[src/rtl/mips_ctrl_pkg.sv]
// Shared encodings for the multicycle MIPS main control and ALU control decoder.
// Optional addi support is enabled with MIPS_CTRL_ADDI_EN.
package mips_ctrl_pkg;

  localparam logic [3:0] ST_IDLE    = 4'd0;
  localparam logic [3:0] ST_FETCH   = 4'd1;
  localparam logic [3:0] ST_DECODE  = 4'd2;
  localparam logic [3:0] ST_MEMADR  = 4'd3;
  localparam logic [3:0] ST_MEMRD   = 4'd4;
  localparam logic [3:0] ST_MEMWB   = 4'd5;
  localparam logic [3:0] ST_MEMWR   = 4'd6;
  localparam logic [3:0] ST_EXEC    = 4'd7;
  localparam logic [3:0] ST_RWB     = 4'd8;
  localparam logic [3:0] ST_BRANCH  = 4'd9;
  localparam logic [3:0] ST_JUMP    = 4'd10;
  localparam logic [3:0] ST_ADDI_EX = 4'd11;
  localparam logic [3:0] ST_ADDI_WB = 4'd12;

  typedef enum logic [3:0] {
    S_IDLE    = ST_IDLE,
    S_FETCH   = ST_FETCH,
    S_DECODE  = ST_DECODE,
    S_MEMADR  = ST_MEMADR,
    S_MEMRD   = ST_MEMRD,
    S_MEMWB   = ST_MEMWB,
    S_MEMWR   = ST_MEMWR,
    S_EXEC    = ST_EXEC,
    S_RWB     = ST_RWB,
    S_BRANCH  = ST_BRANCH,
    S_JUMP    = ST_JUMP
`ifdef MIPS_CTRL_ADDI_EN
    ,
    S_ADDI_EX = ST_ADDI_EX,
    S_ADDI_WB = ST_ADDI_WB
`endif
  } state_e;

  localparam logic [5:0] OP_R    = 6'b000000;
  localparam logic [5:0] OP_LW   = 6'b100011;
  localparam logic [5:0] OP_SW   = 6'b101011;
  localparam logic [5:0] OP_BEQ  = 6'b000100;
  localparam logic [5:0] OP_J    = 6'b000010;
  localparam logic [5:0] OP_ADDI = 6'b001000;

  // ALUOp is also consumed by the ALU control decoder; keep these in sync there.
  localparam logic [1:0] ALUOP_ADD   = 2'b00;
  localparam logic [1:0] ALUOP_SUB   = 2'b01;
  localparam logic [1:0] ALUOP_FUNCT = 2'b10;

  localparam logic [1:0] SRCB_REG    = 2'b00;
  localparam logic [1:0] SRCB_FOUR   = 2'b01;
  localparam logic [1:0] SRCB_IMM    = 2'b10;
  localparam logic [1:0] SRCB_IMMSH2 = 2'b11;

  localparam logic [1:0] PCSRC_ALU    = 2'b00;
  localparam logic [1:0] PCSRC_ALUOUT = 2'b01;
  localparam logic [1:0] PCSRC_JUMP   = 2'b10;

  typedef struct packed {
    logic       pc_write;
    logic       pc_write_cond;
    logic       iord;
    logic       mem_read;
    logic       mem_write;
    logic       ir_write;
    logic       mem_to_reg;
    logic       reg_dst;
    logic       reg_write;
    logic       alu_src_a;
    logic [1:0] alu_src_b;
    logic [1:0] alu_op;
    logic [1:0] pc_source;
  } ctrl_t;

endpackage

[src/rtl/mips_ctrl_if.sv]
// Control <-> datapath bundle: instruction/memory status in, enables and selects out.
interface mips_ctrl_if #(parameter int STATE_W = 4);
  logic [5:0]         opcode;
  logic               mem_ready;
  logic               zero;
  logic               pc_write;
  logic               pc_write_cond;
  logic               iord;
  logic               mem_read;
  logic               mem_write;
  logic               ir_write;
  logic               mem_to_reg;
  logic               reg_dst;
  logic               reg_write;
  logic               alu_src_a;
  logic [1:0]         alu_src_b;
  logic [1:0]         alu_op;
  logic [1:0]         pc_source;
  logic               illegal_op;
  logic [STATE_W-1:0] state_dbg;

  modport master (
    input  opcode, mem_ready, zero,
    output pc_write, pc_write_cond, iord, mem_read, mem_write, ir_write,
           mem_to_reg, reg_dst, reg_write, alu_src_a, alu_src_b, alu_op,
           pc_source, illegal_op, state_dbg
  );

  modport slave (
    output opcode, mem_ready, zero,
    input  pc_write, pc_write_cond, iord, mem_read, mem_write, ir_write,
           mem_to_reg, reg_dst, reg_write, alu_src_a, alu_src_b, alu_op,
           pc_source, illegal_op, state_dbg
  );
endinterface

[src/rtl/mips_ctrl_decode.sv]
// Pure state -> control-vector decode for the multicycle main control.
// ADDI states are decoded only when MIPS_CTRL_ADDI_EN is defined.
module mips_ctrl_decode
  import mips_ctrl_pkg::*;
(
  input  state_e state,
  output ctrl_t  ctrl
);

  always_comb begin
    ctrl = '0;
    case (state)
      S_FETCH: begin
        // ir_write/pc_write are qualified by mem_ready in the top.
        ctrl.mem_read  = 1'b1;
        ctrl.ir_write  = 1'b1;
        ctrl.pc_write  = 1'b1;
        ctrl.alu_src_b = SRCB_FOUR;
        ctrl.alu_op    = ALUOP_ADD;
        ctrl.pc_source = PCSRC_ALU;
      end
      S_DECODE: begin
        ctrl.alu_src_b = SRCB_IMMSH2;
        ctrl.alu_op    = ALUOP_ADD;
      end
      S_MEMADR: begin
        ctrl.alu_src_a = 1'b1;
        ctrl.alu_src_b = SRCB_IMM;
        ctrl.alu_op    = ALUOP_ADD;
      end
      S_MEMRD: begin
        ctrl.mem_read = 1'b1;
        ctrl.iord     = 1'b1;
      end
      S_MEMWB: begin
        ctrl.reg_write  = 1'b1;
        ctrl.mem_to_reg = 1'b1;
      end
      S_MEMWR: begin
        ctrl.mem_write = 1'b1;
        ctrl.iord      = 1'b1;
      end
      S_EXEC: begin
        ctrl.alu_src_a = 1'b1;
        ctrl.alu_src_b = SRCB_REG;
        ctrl.alu_op    = ALUOP_FUNCT;
      end
      S_RWB: begin
        ctrl.reg_write = 1'b1;
        ctrl.reg_dst   = 1'b1;
      end
      S_BRANCH: begin
        ctrl.alu_src_a     = 1'b1;
        ctrl.alu_src_b     = SRCB_REG;
        ctrl.alu_op        = ALUOP_SUB;
        ctrl.pc_write_cond = 1'b1;
        ctrl.pc_source     = PCSRC_ALUOUT;
      end
      S_JUMP: begin
        ctrl.pc_write  = 1'b1;
        ctrl.pc_source = PCSRC_JUMP;
      end
`ifdef MIPS_CTRL_ADDI_EN
      S_ADDI_EX: begin
        ctrl.alu_src_a = 1'b1;
        ctrl.alu_src_b = SRCB_IMM;
        ctrl.alu_op    = ALUOP_ADD;
      end
      S_ADDI_WB: begin
        ctrl.reg_write = 1'b1;
      end
`endif
      default: ;
    endcase
  end

endmodule

[src/rtl/mips_multicycle_ctrl.sv]
// Main control FSM of the multicycle MIPS: state register, next-state and illegal-op pulse.
// Define MIPS_CTRL_ADDI_EN to add the ADDI_EX/ADDI_WB path for opcode 001000.
module mips_multicycle_ctrl
  import mips_ctrl_pkg::*;
#(
  parameter int STATE_W = 4
) (
  input  logic        clk,
  input  logic        rst_n,
  mips_ctrl_if.master cif
);

  state_e state;
  ctrl_t  dec;
  logic   illegal_q;
  logic   in_fetch;
  logic   unused_zero;

  // Branch resolution happens in the datapath through pc_write_cond.
  assign unused_zero = cif.zero;

  always_ff @(posedge clk or negedge rst_n) begin
    if (!rst_n) begin
      state     <= S_IDLE;
      illegal_q <= 1'b0;
    end else begin
      illegal_q <= 1'b0;
      case (state)
        S_IDLE:   state <= S_FETCH;
        S_FETCH:  if (cif.mem_ready) state <= S_DECODE;
        S_DECODE: begin
          case (cif.opcode)
            OP_LW, OP_SW: state <= S_MEMADR;
            OP_R:         state <= S_EXEC;
            OP_BEQ:       state <= S_BRANCH;
            OP_J:         state <= S_JUMP;
`ifdef MIPS_CTRL_ADDI_EN
            OP_ADDI:      state <= S_ADDI_EX;
`endif
            default: begin
              state     <= S_FETCH;
              illegal_q <= 1'b1;
            end
          endcase
        end
        S_MEMADR: state <= (cif.opcode == OP_SW) ? S_MEMWR : S_MEMRD;
        S_MEMRD:  if (cif.mem_ready) state <= S_MEMWB;
        S_MEMWB:  state <= S_FETCH;
        S_MEMWR:  if (cif.mem_ready) state <= S_FETCH;
        S_EXEC:   state <= S_RWB;
        S_RWB:    state <= S_FETCH;
        S_BRANCH: state <= S_FETCH;
        S_JUMP:   state <= S_FETCH;
`ifdef MIPS_CTRL_ADDI_EN
        S_ADDI_EX: state <= S_ADDI_WB;
        S_ADDI_WB: state <= S_FETCH;
`endif
        default:  state <= S_IDLE;
      endcase
    end
  end

  mips_ctrl_decode u_decode (
    .state (state),
    .ctrl  (dec)
  );

  // The fetch-side loads must wait for the memory to return the instruction.
  assign in_fetch = (state == S_FETCH);

  assign cif.pc_write      = dec.pc_write & (~in_fetch | cif.mem_ready);
  assign cif.ir_write      = dec.ir_write & (~in_fetch | cif.mem_ready);
  assign cif.pc_write_cond = dec.pc_write_cond;
  assign cif.iord          = dec.iord;
  assign cif.mem_read      = dec.mem_read;
  assign cif.mem_write     = dec.mem_write;
  assign cif.mem_to_reg    = dec.mem_to_reg;
  assign cif.reg_dst       = dec.reg_dst;
  assign cif.reg_write     = dec.reg_write;
  assign cif.alu_src_a     = dec.alu_src_a;
  assign cif.alu_src_b     = dec.alu_src_b;
  assign cif.alu_op        = dec.alu_op;
  assign cif.pc_source     = dec.pc_source;
  assign cif.illegal_op    = illegal_q;
  assign cif.state_dbg     = STATE_W'(state);

endmodule

[src/flat_wrapper.sv]
// flat-port wrapper written by rule: the top's interface ports become plain ports
module mips_multicycle_ctrl_flat import mips_ctrl_pkg::*;
#(
  parameter int STATE_W = 4
)
  (clk, rst_n, cif_opcode, cif_mem_ready, cif_zero, cif_pc_write, cif_pc_write_cond, cif_iord, cif_mem_read, cif_mem_write, cif_ir_write, cif_mem_to_reg, cif_reg_dst, cif_reg_write, cif_alu_src_a, cif_alu_src_b, cif_alu_op, cif_pc_source, cif_illegal_op, cif_state_dbg);
  mips_ctrl_if #(.STATE_W(STATE_W)) cif_i ();
  input  logic clk;
  input  logic rst_n;
  input wire logic [$bits(cif_i.opcode)-1:0] cif_opcode;
  input wire logic [$bits(cif_i.mem_ready)-1:0] cif_mem_ready;
  input wire logic [$bits(cif_i.zero)-1:0] cif_zero;
  output wire logic [$bits(cif_i.pc_write)-1:0] cif_pc_write;
  output wire logic [$bits(cif_i.pc_write_cond)-1:0] cif_pc_write_cond;
  output wire logic [$bits(cif_i.iord)-1:0] cif_iord;
  output wire logic [$bits(cif_i.mem_read)-1:0] cif_mem_read;
  output wire logic [$bits(cif_i.mem_write)-1:0] cif_mem_write;
  output wire logic [$bits(cif_i.ir_write)-1:0] cif_ir_write;
  output wire logic [$bits(cif_i.mem_to_reg)-1:0] cif_mem_to_reg;
  output wire logic [$bits(cif_i.reg_dst)-1:0] cif_reg_dst;
  output wire logic [$bits(cif_i.reg_write)-1:0] cif_reg_write;
  output wire logic [$bits(cif_i.alu_src_a)-1:0] cif_alu_src_a;
  output wire logic [$bits(cif_i.alu_src_b)-1:0] cif_alu_src_b;
  output wire logic [$bits(cif_i.alu_op)-1:0] cif_alu_op;
  output wire logic [$bits(cif_i.pc_source)-1:0] cif_pc_source;
  output wire logic [$bits(cif_i.illegal_op)-1:0] cif_illegal_op;
  output wire logic [$bits(cif_i.state_dbg)-1:0] cif_state_dbg;
  assign cif_i.opcode = cif_opcode;
  assign cif_i.mem_ready = cif_mem_ready;
  assign cif_i.zero = cif_zero;
  assign cif_pc_write = cif_i.pc_write;
  assign cif_pc_write_cond = cif_i.pc_write_cond;
  assign cif_iord = cif_i.iord;
  assign cif_mem_read = cif_i.mem_read;
  assign cif_mem_write = cif_i.mem_write;
  assign cif_ir_write = cif_i.ir_write;
  assign cif_mem_to_reg = cif_i.mem_to_reg;
  assign cif_reg_dst = cif_i.reg_dst;
  assign cif_reg_write = cif_i.reg_write;
  assign cif_alu_src_a = cif_i.alu_src_a;
  assign cif_alu_src_b = cif_i.alu_src_b;
  assign cif_alu_op = cif_i.alu_op;
  assign cif_pc_source = cif_i.pc_source;
  assign cif_illegal_op = cif_i.illegal_op;
  assign cif_state_dbg = cif_i.state_dbg;
  mips_multicycle_ctrl #(.STATE_W(STATE_W)) u_core (.clk(clk), .rst_n(rst_n), .cif(cif_i));
endmodule
[config.mk]
export PLATFORM = ihp-sg13g2
export DESIGN_NAME = mips_multicycle_ctrl_flat
export DESIGN_NICKNAME = d
export VERILOG_FILES = /design/src/rtl/mips_ctrl_pkg.sv /design/src/rtl/mips_ctrl_if.sv /design/src/rtl/mips_ctrl_decode.sv /design/src/rtl/mips_multicycle_ctrl.sv /design/src/flat_wrapper.sv
export SDC_FILE = /design/constraint.sdc
export NUM_CORES = 1
export LEC_CHECK = 0
export ABC_AREA = 1
export BUFFER_PORTS_ARGS = -buffer_cell sg13g2_buf_4
export CAP_MARGIN = 40
export CORE_AREA = 25 25 88 91
export CTS_CLUSTER_SIZE = 8
export DETAILED_ROUTE_END_ITERATION = 7
export DIE_AREA = 0 0 113 116
export GPL_TIMING_DRIVEN = 0
export MAX_ROUTING_LAYER = Metal4
export PLACE_DENSITY = 0.5
export REMOVE_ABC_BUFFERS = 1
export SLEW_MARGIN = 20
export SYNTH_ARGS = -nofsm -noshare
export SYNTH_HDL_FRONTEND = slang
export SYNTH_SLANG_ARGS = --single-unit
[constraint.sdc]
create_clock -name clk -period 1.26 [get_ports clk]
set_clock_uncertainty 0.1 [all_clocks]
set_input_delay 0.252 -clock clk [delete_from_list [all_inputs] [get_ports clk]]
set_output_delay 0.252 -clock clk [all_outputs]
set_load 0.02 [all_outputs]
==> results of run 1 <==
-- cell type report --
class | count | area (um2)
fillers | 283 | 2590
multi-input cells | 60 | 568
repair buffers | 38 | 488
flip-flops and latches | 5 | 252
inverters | 10 | 74.4
clock buffers | 3 | 27.2
clock inverters | 1 | 5.44
-- final timing paths --
| path | startpoint | end | depth (start not counted) |
|---|---|---|---|
| min in group clk | cif_mem_ready | u_core.cif.state_dbg[2] | 4 |
| max in group asynchronous | rst_n | u_core.cif.illegal_op | 1 |
| worst max-delay path | u_core.cif.state_dbg[3] | cif_pc_write | 7 |
| worst min register to register | u_core.cif.state_dbg[2] | u_core.cif.state_dbg[2] | 2 |
| worst max register to register | u_core.cif.state_dbg[2] | u_core.cif.state_dbg[2] | 7 |
| worst min-delay path | rst_n | u_core.cif.state_dbg[2] | 1 |
-- critical path, cell delays in order, from the launching register on --
cell,delay (ns)
dfrbpq_2,0.22
nor2_2,0.08
inv_2,0.05
nor2_2,0.06
inv_2,0.05
nor2_2,0.06
or2_1,0.08
buf_4,0.10
-- power groups by stage --
stage | combinational (mW) | sequential [mW] | clock [mW]
final | 0.730 | 0.349 | 0.0879
after floorplan | 0.350 | 0.369 | 0
after detailed placement | 0.675 | 0.355 | 0
after global routing | 0.815 | 0.354 | 0.0977
after global placement | 0.673 | 0.355 | 0
after CTS | 0.700 | 0.357 | 0.0900
-- cells by family after synthesis --
kind of cell	count (synthesis)	synth area share (%)
AO/OA/AOI/OAI	7	8.48
buffers and inverters	12	9.73
flip-flops	5	28.0
AND/OR/NAND/NOR	53	53.8
-- state kept, by name (all words and copies together), names as in the netlist --
name and cells:
u_core.cif.illegal_op 1, u_core.cif.state_dbg 4
-- placed cells by master, fill, tap and decap left out, drive strengths merged --
cell type,netlist,routed
buf,2,41
nand2,17,17
nor2,15,15
inv,10,11
nand2b,5,5
nor3,5,5
dfrbpq,5,5
nor2b,4,4
nand3,3,3
a21oi,3,3
o21ai,2,2
or2,2,2
a21o,1,1
nand4,1,1
and3,1,1
a22oi,1,1
-- layer usage --
layer   GRT usage (%)  vias to the layer above  part of all wire (%)
Metal5              -                        -                     0
Metal4              0                        0                  0.63
Metal3           3.84                        4                    43
Metal2           7.10                      246                    56
Metal1              -                      327                     -
-- repair_timing --
item	4_1_cts	5_1_grt
hold buffers	0	0
gates resized for setup	6	3
pin swaps	1	2
setup endpoints to repair	4	6
setup buffers	2	7
-- per-stage QoR --
step	instances	setup WS (ns)	power [mW]	area, um2
2_1_floorplan	75	-0.140	0.719	862
3_5_place_dp	104	0.0871	1.03	1280
3_3_place_gp	104	0.0898	1.03	1280
5_1_grt	117	-0.0321	1.27	1420
4_1_cts	110	0.00797	1.15	1340
6_report	117	0.0664	1.17	1420
==> reports/metrics.csv, run 1 <==
metric,value,unit
wl_metal3,1.10,mm
fin_setup_tns,0,ns
worstPathArrival,0.84,ns
pwr-share-comb,62.6,%
antenna_found_initial,0,
grt_max_degree,9,
dieWidth,113,um
ys_seq_area_share,28.0,%
fanout_violations,0,
first_pass_iters,4,
syn_avg_cell_area,11.4,um2
clockBufferDepth,2,
yosys-top-cells-count,"14 x nand2_1, 12 x nor2_1, 5 x dfrbpq_1, 5 x inv_1, 5 x nand2b_1",
grt_first_pass_wirelength,3.82,mm
via_per_inst,4.93,
dp_hpwl,2.18,mm
cts_buffers,3,
fmax,838,MHz
fin_nets,128,
cp_max_fo,5,
utilization,35.3,%
ys_warn_count,1,
cp.required,0.91,ns
row_count,17,
clock_latency,0.14,ns
worstHoldPathType,in -> async,
switchingPower,0.476,mW
yosys-top-cells-area,"dfrbpq_1 28%, nand2_1 12%, nor2_1 9.9%, nand2b_1 5.2%, nand2_2 3.7%",
gr-total-overflow,0,
end_kind,output pin,
grt_pass1_vias,588,
hold_violations,0,
antenna_cells,0,
wl,2.54,mm
die_y,116,um
status,completed,
synthDistinctLibCells,23,
whs,0.207,ns
clock-root-buffer,buf_2,
cts.clk_slew.worst_paths,0.04,ns
syn_inst,77,
ys_ff_latch,5,
drt-metal2-wl,1.43,mm
ios,31,
power_density,824,nW/um2
ant_nets,0,
maxSlewHeadroom,94.0,%
final.min_clock_period,1.19,ns
die_area,13100,um2
wl_metal4,16,um
vias,577,
core_area,4010,um2
ir_worst_vdd,5.23,mV
tightestPinTransition,0.152,ns
p_sw_share,40.8,%
start_kind,flip-flop,
leakagePower,169,nW
synth_top_area_cell,dfrbpq_1,
synth_flop_cell,dfrbpq_1,
nWellTaps,0,
slew_violations,0,
crit_type,reg -> out,
start_util,21.9,%
p_int,0.690,mW
drtIter0Drc,32,
synth_top_cell_area_share,28.0,%
pwr-share-seq,29.9,%
drive_gt1_share,48.7,%
maxCapViolations,0,
synth_area,876,um2
p_clk_share,7.5,%
cts_sinks,5,
min_period_over_period,94.7,%
drc,0,
setup_viol,0,
rsz0062_at_grt,yes,
reg2reg_slack,0.31,ns
port_buffers,29,
cts_tree,done,
routedWlPerCell,21.7,um
track_usage,3.66,%
cts-htree-levels,1,
yosysMostFrequentCell,nand2_1,
syn2layout_area_growth,61.5,%
gp_congestion,0.643,
No activity file was read; power rests on OpenSTA's default activity.
==> run 2: changes to the inputs <==
Settings changed: RECOVER_POWER set to 25.
==> reports/metrics.csv, run 2 (synthesized netlist as in run 1, its figures left out) <==
metric,value,unit,change
maxSlewHeadroom,94.0,%,unchanged
ir_worst_vdd,5.23,mV,about the same
drc,0,,unchanged
setup_viol,0,,unchanged
utilization,34.9,%,-0.36 points
reg2reg_to,u_core.cif.state_dbg[2],,
row_count,17,,unchanged
drive_gt1_share,47.0,%,-1.7 points
fin_cells,117,,unchanged
final_common_cell,buf_4,,
fmax,838,MHz,about the same
first_pass_iters,4,,unchanged
nWellTaps,0,,unchanged
port_buffers,29,,unchanged
worstPathArrival,0.84,ns,about the same
wl,2.55,mm,+0.31%
drt-metal2-wl,1.44,mm,+0.77%
antenna_cells,0,,unchanged
start_kind,flip-flop,,
dieWidth,113,um,unchanged
placed_cells,104,,unchanged
cts.clk_slew.worst_paths,0.04,ns,about the same
holdBufCountCts,0,,unchanged
track_usage,3.66,%,unchanged
ant_nets,0,,unchanged
cp.required,0.91,ns,about the same
grt_first_pass_wirelength,3.82,mm,unchanged
cts-htree-levels,1,,unchanged
maxCapViolations,0,,unchanged
power_density,828,nW/um2,+0.42%
drtIter0Drc,32,,unchanged
die_area,13100,um2,unchanged
min_period_over_period,94.8,%,about the same
dp_hpwl,2.18,mm,unchanged
rsz0062_at_grt,yes,,
crit-reg2reg-launch,u_core.cif.state_dbg[2],,
core_area,4010,um2,unchanged
cts_sinks,5,,unchanged
final.min_clock_period,1.19,ns,+0.000251 ns
cp_max_fo,5,,unchanged
ios,31,,unchanged
largest_reg_flops,4,,unchanged
r2r_cells,7,,unchanged
worstHoldPathType,in -> reg,,
setup_slack,0.0661,ns,-0.000251 ns
clock_latency,0.14,ns,about the same
hold_violations,0,,unchanged
crit_type,reg -> out,,
slew_violations,0,,unchanged
gp_congestion,0.643,,unchanged
grt_pass1_vias,588,,unchanged
cts_tree,done,,
reg2reg_slack,0.31,ns,about the same
clock-root-buffer,buf_2,,
cts_buffers,3,,unchanged
syn2layout_area_growth,59.8,%,
fin_setup_tns,0,ns,unchanged
whs_endpoint,u_core.cif.state_dbg[2],,
layout_common_cells,"27 x buf_4, 14 x nand2_1, 10 x nor2_1, 10 x buf_1, 6 x inv_1",,
end_kind,output pin,,
gr-total-overflow,0,,unchanged
die_y,116,um,unchanged
start_util,21.9,%,unchanged
wl_metal3,1.10,mm,-0.27%
status,completed,,
fillers,284,,+0.35%
antenna_found_initial,0,,unchanged
clockBufferDepth,2,,unchanged
hold_path_startpoint,cif_mem_ready,,
leakagePower,170,nW,+0.18%
pre_cts_ws,0.0871,ns,unchanged
fanout_violations,0,,unchanged
fin_nets,128,,unchanged
grt_max_degree,9,,unchanged
via_per_inst,4.93,,unchanged
hold_depth,4,,
wl_metal4,16,um,unchanged
tightestPinTransition,0.152,ns,-0.000000715 ns
routedWlPerCell,21.8,um,+0.31%
power,1.16,mW,-0.61%
vias,577,,unchanged
[run 2: how the worst max path moves through the flow]
stage / startpoint / endpoint / slack [ns]
after floorplan: u_core.cif.state_dbg[1] / cif_alu_src_a / -0.14
after global placement: u_core.cif.state_dbg[2] / cif_pc_write / 0.09
after detailed placement: u_core.cif.state_dbg[2] / cif_pc_write / 0.09
after CTS: u_core.cif.state_dbg[0] / cif_pc_write / 0.008
after global routing: u_core.cif.state_dbg[3] / cif_pc_write / -0.03
final: u_core.cif.state_dbg[3] / cif_pc_write / 0.07
[run 2: cell type report]
type	count	area, um2	area share [%]
clock inverters	1	5.44	0.389
clock buffers	3	27.2	1.94
inverters	10	74.4	5.31
flip-flops and latches	5	252	18.0
multi-input cells	60	568	40.5
repair buffers	38	474	33.8
[run 2: repair_timing]
action	4_1_cts	5_1_grt
pin swaps	1	2
gates resized for setup	6	3
hold endpoints to repair	0	0
setup buffers	2	7
setup endpoints to repair	4	6
[run 2: critical path, stage by stage (launching register included)]
cell	delay [ns]
dfrbpq_2	0.22
nor2_2	0.08
inv_2	0.05
nor2_2	0.06
inv_2	0.05
nor2_2	0.06
or2_1	0.08
buf_4	0.10
[run 2: per-stage QoR]
step / area (um2) / hold WS (ns)
after floorplan: 862 / 0.249
after global placement: 1280 / 0.286
after detailed placement: 1280 / 0.278
after CTS: 1340 / 0.207
after global routing: 1400 / 0.239
final: 1400 / 0.237
[run 2: layer usage]
layer / vias to the layer above / part of all wire [%] / track usage, %
Metal2: 246 / 56 / 7.10
Metal3: 4 / 43 / 3.84
Metal5: - / 0 / -
Metal4: 0 / 0.63 / 0
Metal1: 327 / - / -
[run 2: power breakdown]
part	total [mW]	internal [mW]	switching (mW)
clock	0.0880	0.0490	0.0388
sequential	0.349	0.301	0.0472
combinational	0.723	0.333	0.390
total	1.16	0.683	0.476
==> run 3: changes to the inputs <==
--- a/config.mk
+++ b/config.mk
@@ -15,3 +15,2 @@
 export GPL_TIMING_DRIVEN = 0
-export MAX_ROUTING_LAYER = Metal4
 export PLACE_DENSITY = 0.5
--- a/constraint.sdc
+++ b/constraint.sdc
@@ -4,2 +4,2 @@
 set_output_delay 0.252 -clock clk [all_outputs]
-set_load 0.02 [all_outputs]
+set_load 0.05 [all_outputs]
==> reports/metrics.csv, run 3 (synthesized netlist as in run 1, its figures left out) <==
metric,value,unit,change
status,completed,,
fmax,842,MHz,+0.53%
switchingPower,0.679,mW,+43%
setup_viol,0,,unchanged
via_per_inst,4.91,,-0.50%
fin_setup_tns,0,ns,unchanged
pwr-share-comb,69.7,%,+7.4 points
die_area,13100,um2,unchanged
worstPathArrival,0.84,ns,about the same
crit_top_cell,nor2_2,,
placed_cells,104,,unchanged
final_common_cell,buf_4,,
grt_pass1_vias,601,,+2.2%
die_y,116,um,unchanged
clock-root-buffer,buf_2,,
cts.clk_slew.worst_paths,0.04,ns,about the same
final.min_clock_period,1.19,ns,-0.00626 ns
crit_path_max_incr_delay,0.21,ns,about the same
pre_cts_ws,0.0620,ns,-0.0251 ns
drtIter0Drc,33,,+3.1%
vias,579,,+0.35%
power_density,981,nW/um2,+19%
cts_tree,done,,
leakagePower,170,nW,+0.15%
ir_worst_vdd,9.19,mV,+76%
first_pass_iters,4,,unchanged
p_sw_share,48.3,%,+7.3 points
wl,2.56,mm,+0.35%
routed.top_layer,Metal3,,
start_kind,flip-flop,,
dpl-instance-area,1280,um2,unchanged
tightestPinTransition,0.217,ns,+0.0654 ns
min_period_over_period,94.3,%,-0.50 points
cp.required,0.91,ns,about the same
layout_common_cells,"25 x buf_4, 14 x nand2_1, 10 x buf_1",,
row_count,17,,unchanged
fin_nets,129,,+0.78%
nWellTaps,0,,unchanged
utilization,35.7,%,+0.77 points
clock_latency,0.14,ns,about the same
core_area,4010,um2,unchanged
dieWidth,113,um,unchanged
end_kind,output pin,,
wl_metal3,1.10,mm,+0.64%
rsz0062_at_grt,yes,,
antenna_found_initial,0,,unchanged
fin_cells,118,,+0.85%
largest_reg_flops,4,,unchanged
pwr-share-seq,24.1,%,-6.0 points
track_usage,2.69,%,-0.97 points
ant_nets,0,,unchanged
cts_sinks,5,,unchanged
maxSlewHeadroom,91.3,%,-2.6 points
dp_hpwl,2.18,mm,unchanged
fanout_violations,0,,unchanged
port_buffers,29,,unchanged
crit_chain,"nor2_2, inv_2, nor2_2, inv_2, nor2_2, or2_1, buf_8",,
crit_type,reg -> out,,
cp_max_fo,4,,-1
antenna_cells,0,,unchanged
ios,31,,unchanged
worstHoldPathType,in -> reg,,
slew_violations,0,,unchanged
grt_max_degree,8,,-1
syn2layout_area_growth,63.4,%,
maxCapViolations,0,,unchanged
p_clk_share,6.2,%,-1.4 points
cts_buffers,3,,unchanged
grt_first_pass_wirelength,3.88,mm,+1.5%
wl_metal4,0,um,-100%
cts-htree-levels,1,,unchanged
critPathSlowestCell,dfrbpq_2,,
start_util,21.9,%,unchanged
gp_congestion,0.517,,-20%
drc,0,,unchanged
gr-total-overflow,0,,unchanged
p_int,0.726,mW,+6.2%
stdcell_area,1430,um2,+2.2%
setup_slack,0.0724,ns,+0.00626 ns
routedWlPerCell,21.7,um,-0.50%
drt-metal2-wl,1.46,mm,+1.3%
drive_gt1_share,48.3,%,+1.3 points
hold_violations,0,,unchanged
clockBufferDepth,2,,unchanged
==> run 3: cell types whose count changed in the layout (fill, tap and decap cells not counted) <==
cell / previous run / this run
buf_2: 4 / 5
buf_8: 0 / 2
buf_4: 27 / 25
nor2_2: 5 / 6
nor2_1: 10 / 9
==> run 3: area by class of cell <==
cell class | count | area [um2]
clock buffers | 3 | 27.2
clock inverters | 1 | 5.44
fillers | 280 | 2580
inverters | 10 | 74.4
multi-input cells | 60 | 572
flip-flops and latches | 5 | 252
repair buffers | 39 | 501
==> run 3: per-stage QoR <==
| step | hold WS, ns | total power [mW] |
|---|---|---|
| 2_1_floorplan | 0.249 | 0.916 |
| 3_3_place_gp | 0.286 | 1.23 |
| 3_5_place_dp | 0.278 | 1.23 |
| 4_1_cts | 0.207 | 1.37 |
| 5_1_grt | 0.239 | 1.50 |
| 6_report | 0.236 | 1.40 |
==> run 3: critical path, delay by kind of cell, from the launching register on <==
kind | cells | cell delay [ns]
flip-flops | 1 | 0.21
AND/OR/NAND/NOR | 4 | 0.30
buffers and inverters | 3 | 0.19
==> run 3: power by group through the flow <==
stage,clock network (mW),logic (mW),registers (mW)
6_report,0.0877,0.979,0.338
5_1_grt,0.0978,1.06,0.345
4_1_cts,0.0900,0.939,0.338
3_5_place_dp,0,0.875,0.355
3_3_place_gp,0,0.873,0.355
2_1_floorplan,0,0.492,0.424
==> run 3: worst paths after layout <==
| check | from | end | slack (ns) | depth (start not counted) |
|---|---|---|---|---|
| worst max-delay path | u_core.cif.state_dbg[2] | cif_pc_write | 0.07 | 7 |
| min in group asynchronous | rst_n | u_core.cif.state_dbg[2] | 0.28 | 1 |
| max in group asynchronous | rst_n | u_core.cif.illegal_op | 0.76 | 1 |
| worst min-delay path | cif_mem_ready | u_core.cif.state_dbg[2] | 0.24 | 4 |
| worst min register to register | u_core.cif.state_dbg[2] | u_core.cif.state_dbg[3] | 0.32 | 3 |
| worst max register to register | u_core.cif.state_dbg[0] | u_core.cif.state_dbg[1] | 0.31 | 7 |
==> run 3: per-layer routing <==
layer | up-vias | global-route usage, %
Metal2 | 251 | 7.17
Metal1 | 328 | -
Metal5 | - | 0
Metal3 | 0 | 3.92
Metal4 | 0 | 0
==> run 3: what timing repair did <==
item	in CTS	in global routing
cloned	0	0
setup buffers	6	4
setup endpoints to repair	9	6
hold endpoints to repair	0	0
gates resized for setup	6	6
pin swaps	1	4
hold buffers	0	0
